--- src/rtl/syscall_string_reader_pkg.sv ---
// Shared types and constants for the syscall string reader.
package syscall_string_reader_pkg;

   localparam int BYTE_W = 8;
   localparam logic [BYTE_W-1:0] NUL = 8'h00;

   typedef enum logic [1:0] {
      IDLE  = 2'd0,
      FETCH = 2'd1,
      EMIT  = 2'd2,
      DONE  = 2'd3
   } state_t;

endpackage

--- src/rtl/syscall_string_reader_if.sv ---
// Request, data-memory and character-stream signals of the string reader.
interface syscall_string_reader_if #(
   parameter int CNT_W = 9
);
   import syscall_string_reader_pkg::*;

   logic              start;
   logic [31:0]       str_addr;
   logic              busy;
   logic              done;
   logic              truncated;
   logic [CNT_W-1:0]  char_count;
   logic              mem_read;
   logic [31:0]       mem_address;
   logic [31:0]       mem_read_data;
   logic              char_valid;
   logic [BYTE_W-1:0] char_data;
   logic              char_ready;

   // Requester / memory / consumer side.
   modport master (
      output start, str_addr, mem_read_data, char_ready,
      input  busy, done, truncated, char_count, mem_read, mem_address,
             char_valid, char_data
   );

   // Reader side.
   modport slave (
      input  start, str_addr, mem_read_data, char_ready,
      output busy, done, truncated, char_count, mem_read, mem_address,
             char_valid, char_data
   );

endinterface

--- src/rtl/syscall_string_reader_byte_lane_select.sv ---
// Little-endian byte lane picker for a 32-bit word.
module byte_lane_select
   import syscall_string_reader_pkg::*;
(
   input  logic [31:0]       word,
   input  logic [1:0]        lane,
   output logic [BYTE_W-1:0] lane_byte
);

   // Lane 0 is the least significant byte.
   always_comb begin
      unique case (lane)
         2'd0:    lane_byte = word[7:0];
         2'd1:    lane_byte = word[15:8];
         2'd2:    lane_byte = word[23:16];
         default: lane_byte = word[31:24];
      endcase
   end

endmodule

--- src/rtl/syscall_string_reader.sv ---
// Reads a NUL-terminated string from word-wide data memory and streams it
// out one character at a time over a valid/ready handshake.
// CNT_W must satisfy 2**CNT_W > MAX_LEN so the final count is representable.
module syscall_string_reader
   import syscall_string_reader_pkg::*;
#(
   parameter int MAX_LEN = 256,
   parameter int CNT_W   = 9
) (
   input logic                  clk,
   input logic                  reset,
   syscall_string_reader_if.slave bus
);

   state_t            state, state_nxt;
   logic [31:0]       ptr;
   logic [31:0]       word_reg;
   logic [CNT_W-1:0]  char_count;
   logic              truncated;
   logic [BYTE_W-1:0] cur_byte;
   logic [CNT_W-1:0]  count_inc;
   logic              is_nul;
   logic              transfer;
   logic              hit_max;

   byte_lane_select u_lane (
      .word      (word_reg),
      .lane      (ptr[1:0]),
      .lane_byte (cur_byte)
   );

   assign is_nul    = (cur_byte == NUL);
   assign transfer  = (state == EMIT) && !is_nul && bus.char_ready;
   assign count_inc = char_count + 1'b1;
   assign hit_max   = (count_inc == CNT_W'(MAX_LEN));

   // State register; reset drops any request in flight.
   always_ff @(posedge clk) begin
      // NOTE: registers use non-blocking assignment so every flop samples
      // pre-edge values regardless of process ordering.
      if (reset) state <= IDLE;
      else       state <= state_nxt;
   end

   // Next-state selection and Moore/handshake outputs.
   always_comb begin
      // NOTE: every output gets a default first so no path infers a latch.
      state_nxt       = state;
      bus.busy        = 1'b1;
      bus.done        = 1'b0;
      bus.mem_read    = 1'b0;
      bus.mem_address = 32'h0;
      bus.char_valid  = 1'b0;
      bus.char_data   = NUL;
      unique case (state)
         IDLE: begin
            bus.busy = 1'b0;
            if (bus.start) state_nxt = FETCH;
         end
         FETCH: begin
            bus.mem_read    = 1'b1;
            bus.mem_address = {ptr[31:2], 2'b00};
            state_nxt       = EMIT;
         end
         EMIT: begin
            if (is_nul) begin
               state_nxt = DONE;
            end else begin
               bus.char_valid = 1'b1;
               bus.char_data  = cur_byte;
               if (bus.char_ready) begin
                  if (hit_max)              state_nxt = DONE;
                  else if (ptr[1:0] == 2'd3) state_nxt = FETCH;
                  else                      state_nxt = EMIT;
               end
            end
         end
         default: begin
            bus.done  = 1'b1;
            state_nxt = IDLE;
         end
      endcase
   end

   // Pointer, fetched word, count and truncation flag.
   always_ff @(posedge clk) begin
      if (reset) begin
         ptr        <= 32'h0;
         word_reg   <= 32'h0;
         char_count <= '0;
         truncated  <= 1'b0;
      end else begin
         if (state == IDLE && bus.start) begin
            ptr        <= bus.str_addr;
            char_count <= '0;
            truncated  <= 1'b0;
         end
         if (state == FETCH) word_reg <= bus.mem_read_data;
         if (transfer) begin
            ptr        <= ptr + 32'd1;
            char_count <= count_inc;
            if (hit_max) truncated <= 1'b1;
         end
      end
   end

   assign bus.truncated  = truncated;
   assign bus.char_count = char_count;

endmodule

--- src/flat_wrapper.sv ---
// flat-port wrapper written by rule: the top's interface ports become plain ports
module syscall_string_reader_flat import syscall_string_reader_pkg::*;
#(
   parameter int MAX_LEN = 256,
   parameter int CNT_W   = 9
)
  (clk, reset, bus_start, bus_str_addr, bus_mem_read_data, bus_char_ready, bus_busy, bus_done, bus_truncated, bus_char_count, bus_mem_read, bus_mem_address, bus_char_valid, bus_char_data);
  syscall_string_reader_if #(.CNT_W(CNT_W)) bus_i ();
  input logic clk;
  input logic reset;
  input wire logic [$bits(bus_i.start)-1:0] bus_start;
  input wire logic [$bits(bus_i.str_addr)-1:0] bus_str_addr;
  input wire logic [$bits(bus_i.mem_read_data)-1:0] bus_mem_read_data;
  input wire logic [$bits(bus_i.char_ready)-1:0] bus_char_ready;
  output wire logic [$bits(bus_i.busy)-1:0] bus_busy;
  output wire logic [$bits(bus_i.done)-1:0] bus_done;
  output wire logic [$bits(bus_i.truncated)-1:0] bus_truncated;
  output wire logic [$bits(bus_i.char_count)-1:0] bus_char_count;
  output wire logic [$bits(bus_i.mem_read)-1:0] bus_mem_read;
  output wire logic [$bits(bus_i.mem_address)-1:0] bus_mem_address;
  output wire logic [$bits(bus_i.char_valid)-1:0] bus_char_valid;
  output wire logic [$bits(bus_i.char_data)-1:0] bus_char_data;
  assign bus_i.start = bus_start;
  assign bus_i.str_addr = bus_str_addr;
  assign bus_i.mem_read_data = bus_mem_read_data;
  assign bus_i.char_ready = bus_char_ready;
  assign bus_busy = bus_i.busy;
  assign bus_done = bus_i.done;
  assign bus_truncated = bus_i.truncated;
  assign bus_char_count = bus_i.char_count;
  assign bus_mem_read = bus_i.mem_read;
  assign bus_mem_address = bus_i.mem_address;
  assign bus_char_valid = bus_i.char_valid;
  assign bus_char_data = bus_i.char_data;
  syscall_string_reader #(.MAX_LEN(MAX_LEN), .CNT_W(CNT_W)) u_core (.clk(clk), .reset(reset), .bus(bus_i));
endmodule
--- config.mk ---
export PLATFORM = asap7
export DESIGN_NAME = syscall_string_reader_flat
export DESIGN_NICKNAME = d
export VERILOG_FILES = /design/src/rtl/syscall_string_reader_pkg.sv /design/src/rtl/syscall_string_reader_if.sv /design/src/rtl/syscall_string_reader_byte_lane_select.sv /design/src/rtl/syscall_string_reader.sv /design/src/flat_wrapper.sv
export SDC_FILE = /design/constraint.sdc
export NUM_CORES = 1
export LEC_CHECK = 0
export BUFFER_PORTS_ARGS = -buffer_cell BUFx4_ASAP7_75t_R
export CORE_ASPECT_RATIO = 0.6
export CORE_UTILIZATION = 45
export CORNER = BC
export CTS_CLUSTER_DIAMETER = 8
export DETAILED_ROUTE_END_ITERATION = 10
export PLACE_DENSITY = 0.67
export SETUP_SLACK_MARGIN = 5.0
export SYNTH_ARGS = -nofsm -noshare
export SYNTH_HDL_FRONTEND = slang
export SYNTH_SLANG_ARGS = --single-unit
--- constraint.sdc ---
# times in ps, capacitances in fF
create_clock -name clk -period 493 [get_ports clk]
set_input_delay 49.3 -clock clk [delete_from_list [all_inputs] [get_ports clk]]
set_output_delay 49.3 -clock clk [all_outputs]
set_load 1 [all_outputs]
--- asap7_excerpts/config.mk ---
# Some lines of asap7/config.mk
# A value set with ?= is a default, which the design's own settings replace.
export DONT_USE_CELLS          = *x1p*_ASAP7* *xp*_ASAP7*
export DONT_USE_CELLS          += SDF* ICG*
export MIN_ROUTING_LAYER       ?= M2
export MIN_CLK_ROUTING_LAYER   ?= M4
export MAX_ROUTING_LAYER       ?= M7
--- asap7_excerpts/tech.lef ---
# Some lines of asap7/lef/asap7_tech_1x_201209.lef
LAYER M2
  TYPE ROUTING ;
  DIRECTION HORIZONTAL ;
  WIDTH 0.018 ;
  PITCH 0.045 0.036 ;
END M2
LAYER M3
  TYPE ROUTING ;
  DIRECTION VERTICAL ;
  PITCH 0.036 ;
  WIDTH 0.018 ;
END M3
LAYER M4
  TYPE ROUTING ;
  DIRECTION HORIZONTAL ;
  PITCH 0.048 ;
  WIDTH 0.024 ;
END M4
LAYER M5
  TYPE ROUTING ;
  DIRECTION VERTICAL ;
  PITCH 0.048 ;
  WIDTH 0.024 ;
END M5
LAYER M6
  TYPE ROUTING ;
  DIRECTION HORIZONTAL ;
  PITCH 0.064 ;
  WIDTH 0.032 ;
END M6
LAYER M7
  TYPE ROUTING ;
  DIRECTION VERTICAL ;
  PITCH 0.064 ;
  WIDTH 0.032 ;
  TYPE ROUTING ;
  DIRECTION VERTICAL ;
END M7
# Some lines of asap7/lef/asap7sc7p5t_28_R_1x_220121a.lef
SITE asap7sc7p5t
  CLASS CORE ;
  SIZE 0.054 BY 0.270 ;
END asap7sc7p5t
--- asap7_excerpts/setRC.tcl ---
# Some lines of asap7/setRC.tcl
# kohm/um and fF/um, for estimates until the routed wires are extracted.
set_layer_rc -layer M2 -resistance 4.62311E-02 -capacitance 1.84542E-01
set_layer_rc -layer M3 -resistance 3.63251E-02 -capacitance 1.53955E-01
set_layer_rc -layer M4 -resistance 2.03083E-02 -capacitance 1.89434E-01
set_layer_rc -layer M5 -resistance 1.93005E-02 -capacitance 1.71593E-01
set_layer_rc -layer M6 -resistance 1.18619E-02 -capacitance 1.76146E-01
set_layer_rc -layer M7 -resistance 1.25311E-02 -capacitance 1.47030E-01
set_wire_rc -signal -resistance 3.23151E-02 -capacitance 1.73323E-01
set_wire_rc -clock -resistance 5.13971E-02 -capacitance 1.44549E-01
--- asap7_excerpts/cells.lib ---
/* Parts of the Liberty data used for synthesis and timing (excerpt, values as in the source). It
   holds, for a selection of cell families, the type with the most instances after synthesis (run
   1). Some cells of the worst setup path after synthesis (run 1) are included. Delay tables are
   given for some arcs of that path, cut to the rows and columns near its slews and loads. All files
   have the units and conditions of the first. Other cells, attributes and tables are omitted. */
/* asap7/lib/NLDM/asap7sc7p5t_INVBUF_RVT_FF_nldm_220122.lib.gz */
library (asap7sc7p5t_INVBUF_RVT_FF_nldm_211120) {
  delay_model : table_lookup;
  capacitive_load_unit (1,ff);
  leakage_power_unit : "1pW";
  time_unit : "1ps";
  voltage_unit : "1V";
  nom_temperature : 0;
  nom_voltage : 0.77;
  operating_conditions (PVT_0P77V_0C) {
    process : 1;
    temperature : 0;
    voltage : 0.77;
  }
  lu_table_template (delay_template_7x7_x1) {
    variable_1 : input_net_transition;
    variable_2 : total_output_net_capacitance;
  }
  cell (BUFx4f_ASAP7_75t_R) {
    area : 0.11664;
    pin (Y) {
      direction : output;
      function : "A";
      timing () {
        related_pin : "A";
        timing_sense : positive_unate;
        timing_type : combinational;
        cell_fall (delay_template_7x7_x1) {
          index_1 ("5, 10");
          index_2 ("2.88, 5.76, 11.52, 23.04");
          values ( \
            "12.8191, 15.0062, 18.7808, 25.7411", \
            "14.5053, 16.6978, 20.4654, 27.4395" \
          );
        }
      }
    }
    pin (A) {
      direction : input;
      capacitance : 1.08995;
      rise_capacitance : 1.08995;
      fall_capacitance : 1.08939;
    }
  }
  cell (INVx1_ASAP7_75t_R) {
    area : 0.04374;
    leakage_power () {
      value : 32.6162;
    }
    pin (Y) {
      direction : output;
      function : "!A";
    }
    pin (A) {
      direction : input;
      capacitance : 0.683716;
      rise_capacitance : 0.683678;
      fall_capacitance : 0.683716;
    }
  }
}
/* asap7/lib/NLDM/asap7sc7p5t_OA_RVT_FF_nldm_211120.lib.gz */
library (asap7sc7p5t_OA_RVT_FF_nldm_211120) {
  cell (OA211x2_ASAP7_75t_R) {
    area : 0.11664;
    leakage_power () {
      value : 109.87;
    }
    pin (Y) {
      direction : output;
      function : "(A1 * B * C) + (A2 * B * C)";
    }
    pin (A1) {
      direction : input;
      capacitance : 0.541166;
      rise_capacitance : 0.536639;
      fall_capacitance : 0.541166;
    }
    pin (A2) {
      direction : input;
      capacitance : 0.570419;
      rise_capacitance : 0.570067;
      fall_capacitance : 0.570419;
    }
    pin (B) {
      direction : input;
      capacitance : 0.437017;
      rise_capacitance : 0.437017;
      fall_capacitance : 0.430291;
    }
    pin (C) {
      direction : input;
      capacitance : 0.447261;
      rise_capacitance : 0.447261;
      fall_capacitance : 0.439142;
    }
  }
}
/* asap7/lib/NLDM/asap7sc7p5t_SIMPLE_RVT_FF_nldm_211120.lib.gz */
library (asap7sc7p5t_SIMPLE_RVT_FF_nldm_250407) {
  lu_table_template (delay_template_7x7) {
    variable_1 : input_net_transition;
    variable_2 : total_output_net_capacitance;
  }
  cell (AND2x2_ASAP7_75t_R) {
    area : 0.08748;
    pin (Y) {
      direction : output;
      function : "(A * B)";
      timing () {
        related_pin : "B";
        timing_sense : positive_unate;
        timing_type : combinational;
        cell_fall (delay_template_7x7) {
          index_1 ("5, 10, 20, 40");
          index_2 ("1.44, 2.88");
          values ( \
            "13.9294, 16.1726", \
            "15.5715, 17.8149", \
            "18.7696, 20.9977", \
            "23.5796, 25.9486" \
          );
        }
      }
    }
    pin (A) {
      direction : input;
      capacitance : 0.565527;
      rise_capacitance : 0.565527;
      fall_capacitance : 0.554236;
    }
    pin (B) {
      direction : input;
      capacitance : 0.577011;
      rise_capacitance : 0.576139;
      fall_capacitance : 0.577011;
    }
  }
  cell (OR5x1_ASAP7_75t_R) {
    area : 0.11664;
    pin (Y) {
      direction : output;
      function : "(A) + (B) + (C) + (D) + (E)";
      timing () {
        related_pin : "E";
        timing_sense : positive_unate;
        timing_type : combinational;
        cell_fall (delay_template_7x7) {
          index_1 ("5, 10");
          index_2 ("0.72, 1.44, 2.88");
          values ( \
            "31.5083, 34.6834, 39.835", \
            "32.3439, 35.5111, 40.6736" \
          );
        }
      }
    }
    pin (A) {
      direction : input;
      capacitance : 0.56734;
      rise_capacitance : 0.56734;
      fall_capacitance : 0.565436;
    }
    pin (B) {
      direction : input;
      capacitance : 0.522478;
      rise_capacitance : 0.511084;
      fall_capacitance : 0.522478;
    }
    pin (C) {
      direction : input;
      capacitance : 0.520474;
      rise_capacitance : 0.508527;
      fall_capacitance : 0.520474;
    }
    pin (D) {
      direction : input;
      capacitance : 0.52088;
      rise_capacitance : 0.508005;
      fall_capacitance : 0.52088;
    }
    pin (E) {
      direction : input;
      capacitance : 0.561649;
      rise_capacitance : 0.547954;
      fall_capacitance : 0.561649;
    }
  }
}
/* asap7/lib/NLDM/asap7sc7p5t_SEQ_RVT_FF_nldm_220123.lib */
library (asap7sc7p5t_SEQ_RVT_FF_nldm_220123) {
  lu_table_template (delay_template_7x7) {
    variable_1 : input_net_transition;
    variable_2 : total_output_net_capacitance;
  }
  cell (DFFHQNx1_ASAP7_75t_R) {
    area : 0.2916;
    leakage_power () {
      value : 150.698;
    }
    pin (QN) {
      direction : output;
      function : "IQN";
      timing () {
        related_pin : "CLK";
        timing_sense : non_unate;
        timing_type : rising_edge;
        cell_rise (delay_template_7x7) {
          index_1 ("5, 10, 20");
          index_2 ("0.72, 1.44");
          values ( \
            "33.7549, 37.0862", \
            "35.3278, 38.6193", \
            "37.8917, 41.225" \
          );
        }
      }
    }
    pin (CLK) {
      direction : input;
      capacitance : 0.52201;
      rise_capacitance : 0.517449;
      fall_capacitance : 0.52201;
    }
    pin (D) {
      direction : input;
      capacitance : 0.62135;
      rise_capacitance : 0.62135;
      fall_capacitance : 0.619256;
    }
    ff (IQN,IQNN) {
      clocked_on : "CLK";
      next_state : "!D";
    }
  }
}
# Cells and area after synthesis (run 1), for the excerpt's cell types
# cell_type n total_area_um2
set synth_cells_by_type {}
lappend synth_cells_by_type {DFFHQNx1 76 22.162}
lappend synth_cells_by_type {INVx1 75 3.280}
lappend synth_cells_by_type {OA211x2 49 5.715}
lappend synth_cells_by_type {AND2x2 31 2.712}
lappend synth_cells_by_type {BUFx4f 2 0.233}
lappend synth_cells_by_type {OR5x1 1 0.117}
lappend synth_cells_by_type {{other types (31)} 405 43.580}
lappend synth_cells_by_type {{all cells} 639 77.799}

# Cell delays on the worst setup path before layout (run 1)
# OpenSTA, ideal clock, no wires.
dict set report synth_path_start {
  path_kind {reg2out}
  launch_clk_at_ps 0.0
}
# cell_type pins edges in_slew_ps fanout output_load_fF cell_delay_ps
set synth_arcs {}
lappend synth_arcs {DFFHQNx1 {CLK -> QN} {rise -> rise} 0.0 1 1.33 35.1}
lappend synth_arcs {BUFx6f {A -> Y} {rise -> rise} 16.7 9 8.98 17.8}
lappend synth_arcs {BUFx6f {A -> Y} {rise -> rise} 12.5 10 6.25 15.3}
lappend synth_arcs {AND2x2 {B -> Y} {rise -> rise} 9.7 2 1.85 16.6}
lappend synth_arcs {AOI211x1 {B -> Y} {rise -> fall} 9.8 2 1.23 9.3}
lappend synth_arcs {OR4x1 {C -> Y} {fall -> fall} 23.0 1 0.56 27.5}
lappend synth_arcs {OR5x1 {E -> Y} {fall -> fall} 9.2 1 1.33 34.9}
lappend synth_arcs {BUFx6f {A -> Y} {fall -> fall} 14.7 7 6.87 17.0}
lappend synth_arcs {BUFx4f {A -> Y} {fall -> fall} 9.4 10 5.93 16.6}
lappend synth_arcs {BUFx6f {A -> Y} {fall -> fall} 10.7 10 10.12 17.3}
lappend synth_arcs {AND2x2 {B -> Y} {fall -> fall} 12.0 1 1.00 15.5}
dict set report synth_capture {
  t_arrival_ps 222.9
  t_required_ps 443.7
  path_slack_ps 220.8
}

==> results.yml, run 1 <==
outcome:
  status: "finished, final reports clean"
clock_tree:
  path_clk_slew_ps: 19
  cts_max_level: 3
  cts_sinks: 76
  root_buffer: "BUFx4"
  cts_made_buffers: 9
  cts_resized: 0
  cts_tree: "built"
  clockBufferDepth: 2
  clk_latency_ps: 48
  post_cts.repair.setup_buffers: 0
  postCtsHoldBufs: 0
sta:
  rsz0062_at_grt: "no"
  fin_skew_ps: 3.14
  max_freq_mhz: 2450
  finalHoldViolCount: 0
  min_period_ps: 409
  relSlewSlack: 0.451
  tightest_slew_ps: 176
  setup_violations: 0
  setup_tns_ps: 0
  slew_violations: 0
  min_period_over_period: 0.829
logic_synthesis:
  synth_most_common_cell: "DFFHQNx1"
  syn_inst: 639
  syn-cell-area_um2: 77.8
  ys_types: 37
  async_flop_share: 0
  yosys_register_bits: 76
  syn_area_per_cell_um2: 0.122
  synth_top_flop_cell: "DFFHQNx1"
  yosysTopAreaCell: "DFFHQNx1"
  ys_warn_count: 1
  synth_commonest_cells: "DFFHQNx1 (76), INVx1 (75), OA211x2 (49), BUFx2 (48), NAND2x1 (41)"
  seq_area_frac_synth: 0.285
  yosysTopAreaCellShare: 0.285
  netlist_top_cells_area: "DFFHQNx1 (28%), OA211x2 (7.3%), AO221x1 (4.9%)"
global_routing:
  grt_pass1_wl_um: 3120
  grt_remaining_overflow: 0
  grt_usage: 0.105
  grt_max_degree: 61
  grt_pass1_vias: 5969
floorplanning:
  ioPinCount: 122
  start_util: 0.461
  dieArea_um2: 231
  fp.dieH_um: 12.2
  core_um2: 169
  rows: 37
  die_w_um: 19.0
finish:
  syn_to_final_growth_pct: 15.0
  final_nets: 782
  diodes: 0
  area.sequential_um2: 22.2
  drive_gt1_frac: 0.377
  multi_input_area_um2: 46.7
  fillerInstances: 866
place:
  placement.io_buffers: 119
  hpwl_um: 1430
  gp_congestion: 0.587
hold_path:
  hold_class: "in -> reg"
  min_to: "u_core.ptr[24]"
  hold_path_startpoint: "bus_str_addr[24]"
  hold_path_depth: 3
critical_path:
  cp-start-kind: "register"
  r2r_end: "u_core.ptr[28]"
  critPathBufInv: 3
  cp.required_ps: 444
  cp_cell_sequence: "BUFx3 -> INVx2 -> OA211x2 -> OR4x1 -> OR5x2 -> AND2x2 -> BUFx4"
  crit_arrival_ps: 359
  reg2reg_depth: 7
  path_delay_family: "simple AND/OR/NAND/NOR gates"
  end_kind: "output pin"
  critical_path.max_fanout: 49
  crit_type: "reg -> out"
  max_stage_delay_ps: 81
  r2r_setup_slack_ps: 87
  crit_path_top_delay_cell: "OR5x2"
  reg2reg_from: "u_core.ptr[0]"
drt:
  vias: 6612
  via_per_inst: 8.35
  wl_m4_um: 232
  drt_iter0_drc: 242
  ant_nets: 0
  drt-m2-wl_um: 883
  drt_drc_violations_left: 0
  first_pass_iters: 4
  wirelength_um: 2040
  avgRoutedWirePerCell_um: 2.58
  wl_m3_um: 866
run:
  maxCapViolCount: 0
pwr:
  power_uw: 739
  p_leak_uw: 0.0552
  powerDensity_nw_per_um2: 8260
  vdd_drop_max_uv: 3060
-- how the worst max path moves through the flow --
stage | slack, ps | start | end | cells after the start
floorplan | 221 | u_core.ptr[1] | bus_char_valid | 10
global placement | 98 | u_core.ptr[0] | u_core.ptr[28] | 7
detailed placement | 91 | u_core.ptr[1] | u_core.ptr[10] | 7
CTS | 84 | u_core.ptr[1] | bus_char_valid | 7
global route | 72 | u_core.ptr[1] | bus_char_valid | 7
finish | 84 | u_core.ptr[0] | bus_char_valid | 7
-- tightest hold or removal path, delay by kind of cell --
kind | cells | cell delay, ps
AOI/OAI and AO/OA | 2 | 15
buffers and inverters | 1 | 16
-- routing by layer --
layer / track usage / part of all wire / vias to the layer above
M2: 0.274 / 0.43 / 3497
M6: 0 / 0 / 0
M5: 0.0228 / 0.030 / 0
M1: - / - / 2493
M4: 0.0329 / 0.11 / 83
M3: 0.184 / 0.42 / 539
M7: 0 / 0 / -
-- metrics by stage --
step / worst slack (ps) / instances / instance area, um^2 / util / hold slack (ps)
floorplan: 221 / 640 / 77.8 / - / 46.3
global placement: 97.9 / 777 / 87.5 / 0.518 / 47.6
detailed placement: 91.3 / 777 / 87.5 / 0.518 / 48.6
CTS: 84.4 / 792 / 89.5 / 0.530 / 18.6
global route: 71.8 / 792 / 89.5 / 0.530 / 17.7
finish: 84.4 / 792 / 89.5 / 0.530 / 20.4
-- cell families after synthesis --
kind of cell,count (synthesis),share of synthesized area
AO/OA/AOI/OAI,159,0.284
XOR/XNOR,1,0.00206
buffers and inverters,142,0.115
flip-flops,76,0.285
other,1,0.000562
AND/OR/NAND/NOR,260,0.314
-- report_power, final --
| group | leakage [uW] | internal, uW | switching (uW) |
|---|---|---|---|
| Combinational | 0.0411 | 113 | 143 |
| Clock | 0.00164 | 95.9 | 85.6 |
| Sequential | 0.0124 | 273 | 29.3 |
-- layout by cell type, fill, tap and decap left out, types with 2 or more instances in the layout --
master    instances
BUFx4f            2
AND2x2           31
AOI21x1           4
AND3x1           32
AO211x2          12
BUFx4           128
INVx2             2
AO32x1           10
NOR2x1           35
OR2x2             9
OR4x1            19
TIELOx1           2
OAI22x1           2
NAND2x1          40
AOI211x1         14
AO31x2            5
OAI21x1           2
AND5x1           28
NOR3x1            3
AO221x1          26
AOI22x1           3
INVx1            74
INVx3             3
BUFx3             9
AO22x1            8
AO21x1            8
OA211x2          49
DFFHQNx1         76
AND4x1           20
OR3x1            40
OA21x2           14
-- area by class of cell --
type / instances / area share
clock inverters: 2 / 0.00163
tie cells: 2 / 0.000978
flip-flops and latches: 76 / 0.248
inverters: 77 / 0.0383
clock buffers: 13 / 0.0204
well taps: 74 / 0.0241
repair buffers: 128 / 0.145
multi-input cells: 420 / 0.522
(Power assumes the default switching activity.)
==> run 2: changes to the inputs <==
--- a/config.mk
+++ b/config.mk
@@ -11,7 +11,7 @@
 export CORNER = BC
 export CTS_CLUSTER_DIAMETER = 8
 export DETAILED_ROUTE_END_ITERATION = 10
-export PLACE_DENSITY = 0.67
+export PLACE_DENSITY = 0.69
 export SETUP_SLACK_MARGIN = 5.0
 export SYNTH_ARGS = -nofsm -noshare
 export SYNTH_HDL_FRONTEND = slang
==> constraint.sdc (replaced) <==
# times in ps, capacitances in fF
create_clock -name clk -period 365 [get_ports clk]
set_input_delay 36.5 -clock clk [delete_from_list [all_inputs] [get_ports clk]]
set_output_delay 36.5 -clock clk [all_outputs]
set_load 1 [all_outputs]
==> run 2 against run 1 <==
  * The run now ends with setup timing unresolved
  * Worst setup slack got worse by 85 ps
  * Utilization increased by 1.0 points
  * Wire length increased by 0.64%
  * Critical endpoint unchanged
  * Final cell count increased by 0.63%
  * Sequential power increased by 35%
  * Non-clock buffer count increased by 4
  * Largest power group unchanged
  * Hold slack got worse by 14 ps
  * Critical path depth increased by 1
==> results.yml, run 2 (synthesized netlist as in run 1, its figures left out) <==
outcome:
  status: "finished, violations left"
  violations: "setup timing"
finish:
  mostFrequentLayoutCell: "BUFx4"
  multi_input_area_um2: 46.8
  final_cell_mix: "BUFx4 (128), DFFHQNx1 (75), INVx1 (74)"
  fillerInstances: 886
  area.sequential_um2: 22.2
  diodes: 0
  drive_gt1_frac: 0.383
  final_nets: 786
  syn_to_final_growth_pct: 17.3
global_routing:
  grt_pass1_wl_um: 3160
  grt_remaining_overflow: 0
  grt_usage: 0.106
  grt_pass1_vias: 6048
  grt_max_degree: 70
hold_path:
  hold_path_startpoint: "bus_str_addr[21]"
  hold_class: "in -> reg"
drt:
  wirelength_um: 2060
  ant_nets: 0
  first_pass_iters: 4
  via_per_inst: 8.57
  vias: 6834
  drt_drc_violations_left: 0
  avgRoutedWirePerCell_um: 2.58
  drt_iter0_drc: 355
floorplanning:
  start_util: 0.461
  dieArea_um2: 231
  core_um2: 169
  ioPinCount: 122
  rows: 37
  fp.dieH_um: 12.2
  die_w_um: 19.0
critical_path:
  r2r_setup_slack_ps: 56
  endpoint: "bus_char_valid"
  r2r_end: "u_core.ptr[26]"
  crit_start: "u_core.ptr[1]"
  crit_arrival_ps: 329
  cp.required_ps: 329
  cp-start-kind: "register"
  crit_path_top_delay_cell: "DFFHQNx2"
  critical_path.max_fanout: 69
  reg2reg_depth: 7
  end_kind: "output pin"
  cp_cell_sequence: "BUFx6f -> AND2x2 -> AOI211x1 -> OR4x1 -> OR5x2 -> BUFx10 -> AND2x4 -> BUFx4"
  reg2reg_from: "u_core.ptr[0]"
  max_stage_delay_ps: 51
  crit_type: "reg -> out"
sta:
  finalHoldViolCount: 0
  rsz0062_at_grt: "no"
  fin_skew_ps: 3.31
  fin_ws_ps: -0.985
  whs_ps: 6.59
  min_period_ps: 366
  slew_violations: 0
  min_period_over_period: 1.00
  relSlewSlack: 0.565
  tightest_slew_ps: 139
  setup_violations: 1
  setup_tns_ps: -0.985
  max_freq_mhz: 2730
clock_tree:
  postCtsHoldBufs: 0
  clk_latency_ps: 48
  path_clk_slew_ps: 20
  cts_tree: "built"
  cts_max_level: 3
  root_buffer: "BUFx4"
  cts_sinks: 76
  clockBufferDepth: 2
  cts_made_buffers: 9
place:
  hpwl_um: 1420
  gp_congestion: 0.581
  placement.io_buffers: 119
pwr:
  vdd_drop_max_uv: 5200
  p_leak_uw: 0.0573
  power_uw: 1110
  powerDensity_nw_per_um2: 12200
run:
  maxCapViolCount: 0
## run 2: cell count changes in the layout (fill, tap and decap cells not counted), moves of 2 or more
cell    delta
BUFx6f     +3
INVx3      -2
BUFx12     +2
BUFx4f     -2
BUFx24     +2
## run 2: through the flow
stage | instance area, um^2 | worst slack, ps | util | cells
after floorplan | 77.8 | 106 | - | 640
after global placement | 87.9 | 55.1 | 0.521 | 780
after detailed placement | 87.9 | 51.0 | 0.521 | 780
after CTS | 91.0 | 7.75 | 0.539 | 796
after global routing | 91.2 | 7.90 | 0.540 | 797
final | 91.2 | -0.985 | 0.540 | 797
## run 2: power by group
part | switching (uW) | internal [uW]
Combinational | 194 | 160
Sequential | 41.1 | 368
Clock | 123 | 224
## run 2: layout make-up
cell class | count | share of cell area
multi-input combinational | 420 | 0.513
sequential | 76 | 0.243
timing repair buffer | 132 | 0.149
inverter | 77 | 0.0377
clock buffer | 15 | 0.0321
tap | 74 | 0.0236
tie | 2 | 0.000959
clock inverter | 1 | 0.000799
## run 2: worst min path at each step
stage,endpoint,slack [ps],depth (start not counted)
finish,u_core.ptr[21],7,3
global route,u_core.ptr[23],5,3
CTS,u_core.ptr[21],6,3
detailed placement,u_core.ptr[23],49,2
global placement,u_core.ptr[23],48,2
floorplan,u_core.ptr[23],39,2
## run 2: per-layer routing
layer	global-route usage	vias to the layer above	wire length, um	share of wire
M3	0.184	666	869	0.42
M1	-	2502	-	-
M2	0.276	3589	849	0.41
M4	0.0351	77	278	0.14
M7	0	-	0	0
M6	0	0	0	0
M5	0.0220	0	59	0.029
## run 2: worst max-delay path, delay by kind of cell, from the launching register on
kind / cells / cell delay, ps
and+or+nand+nor: 4 / 124
DFF: 1 / 51
AOI/OAI and AO/OA: 1 / 11
buffers and inverters: 3 / 67
## run 2: repair_timing
action	4_1_cts	5_1_grt
pin swaps	0	1
endpoints found under the setup margin	1	1
setup buffers	0	1
resized for setup	3	4
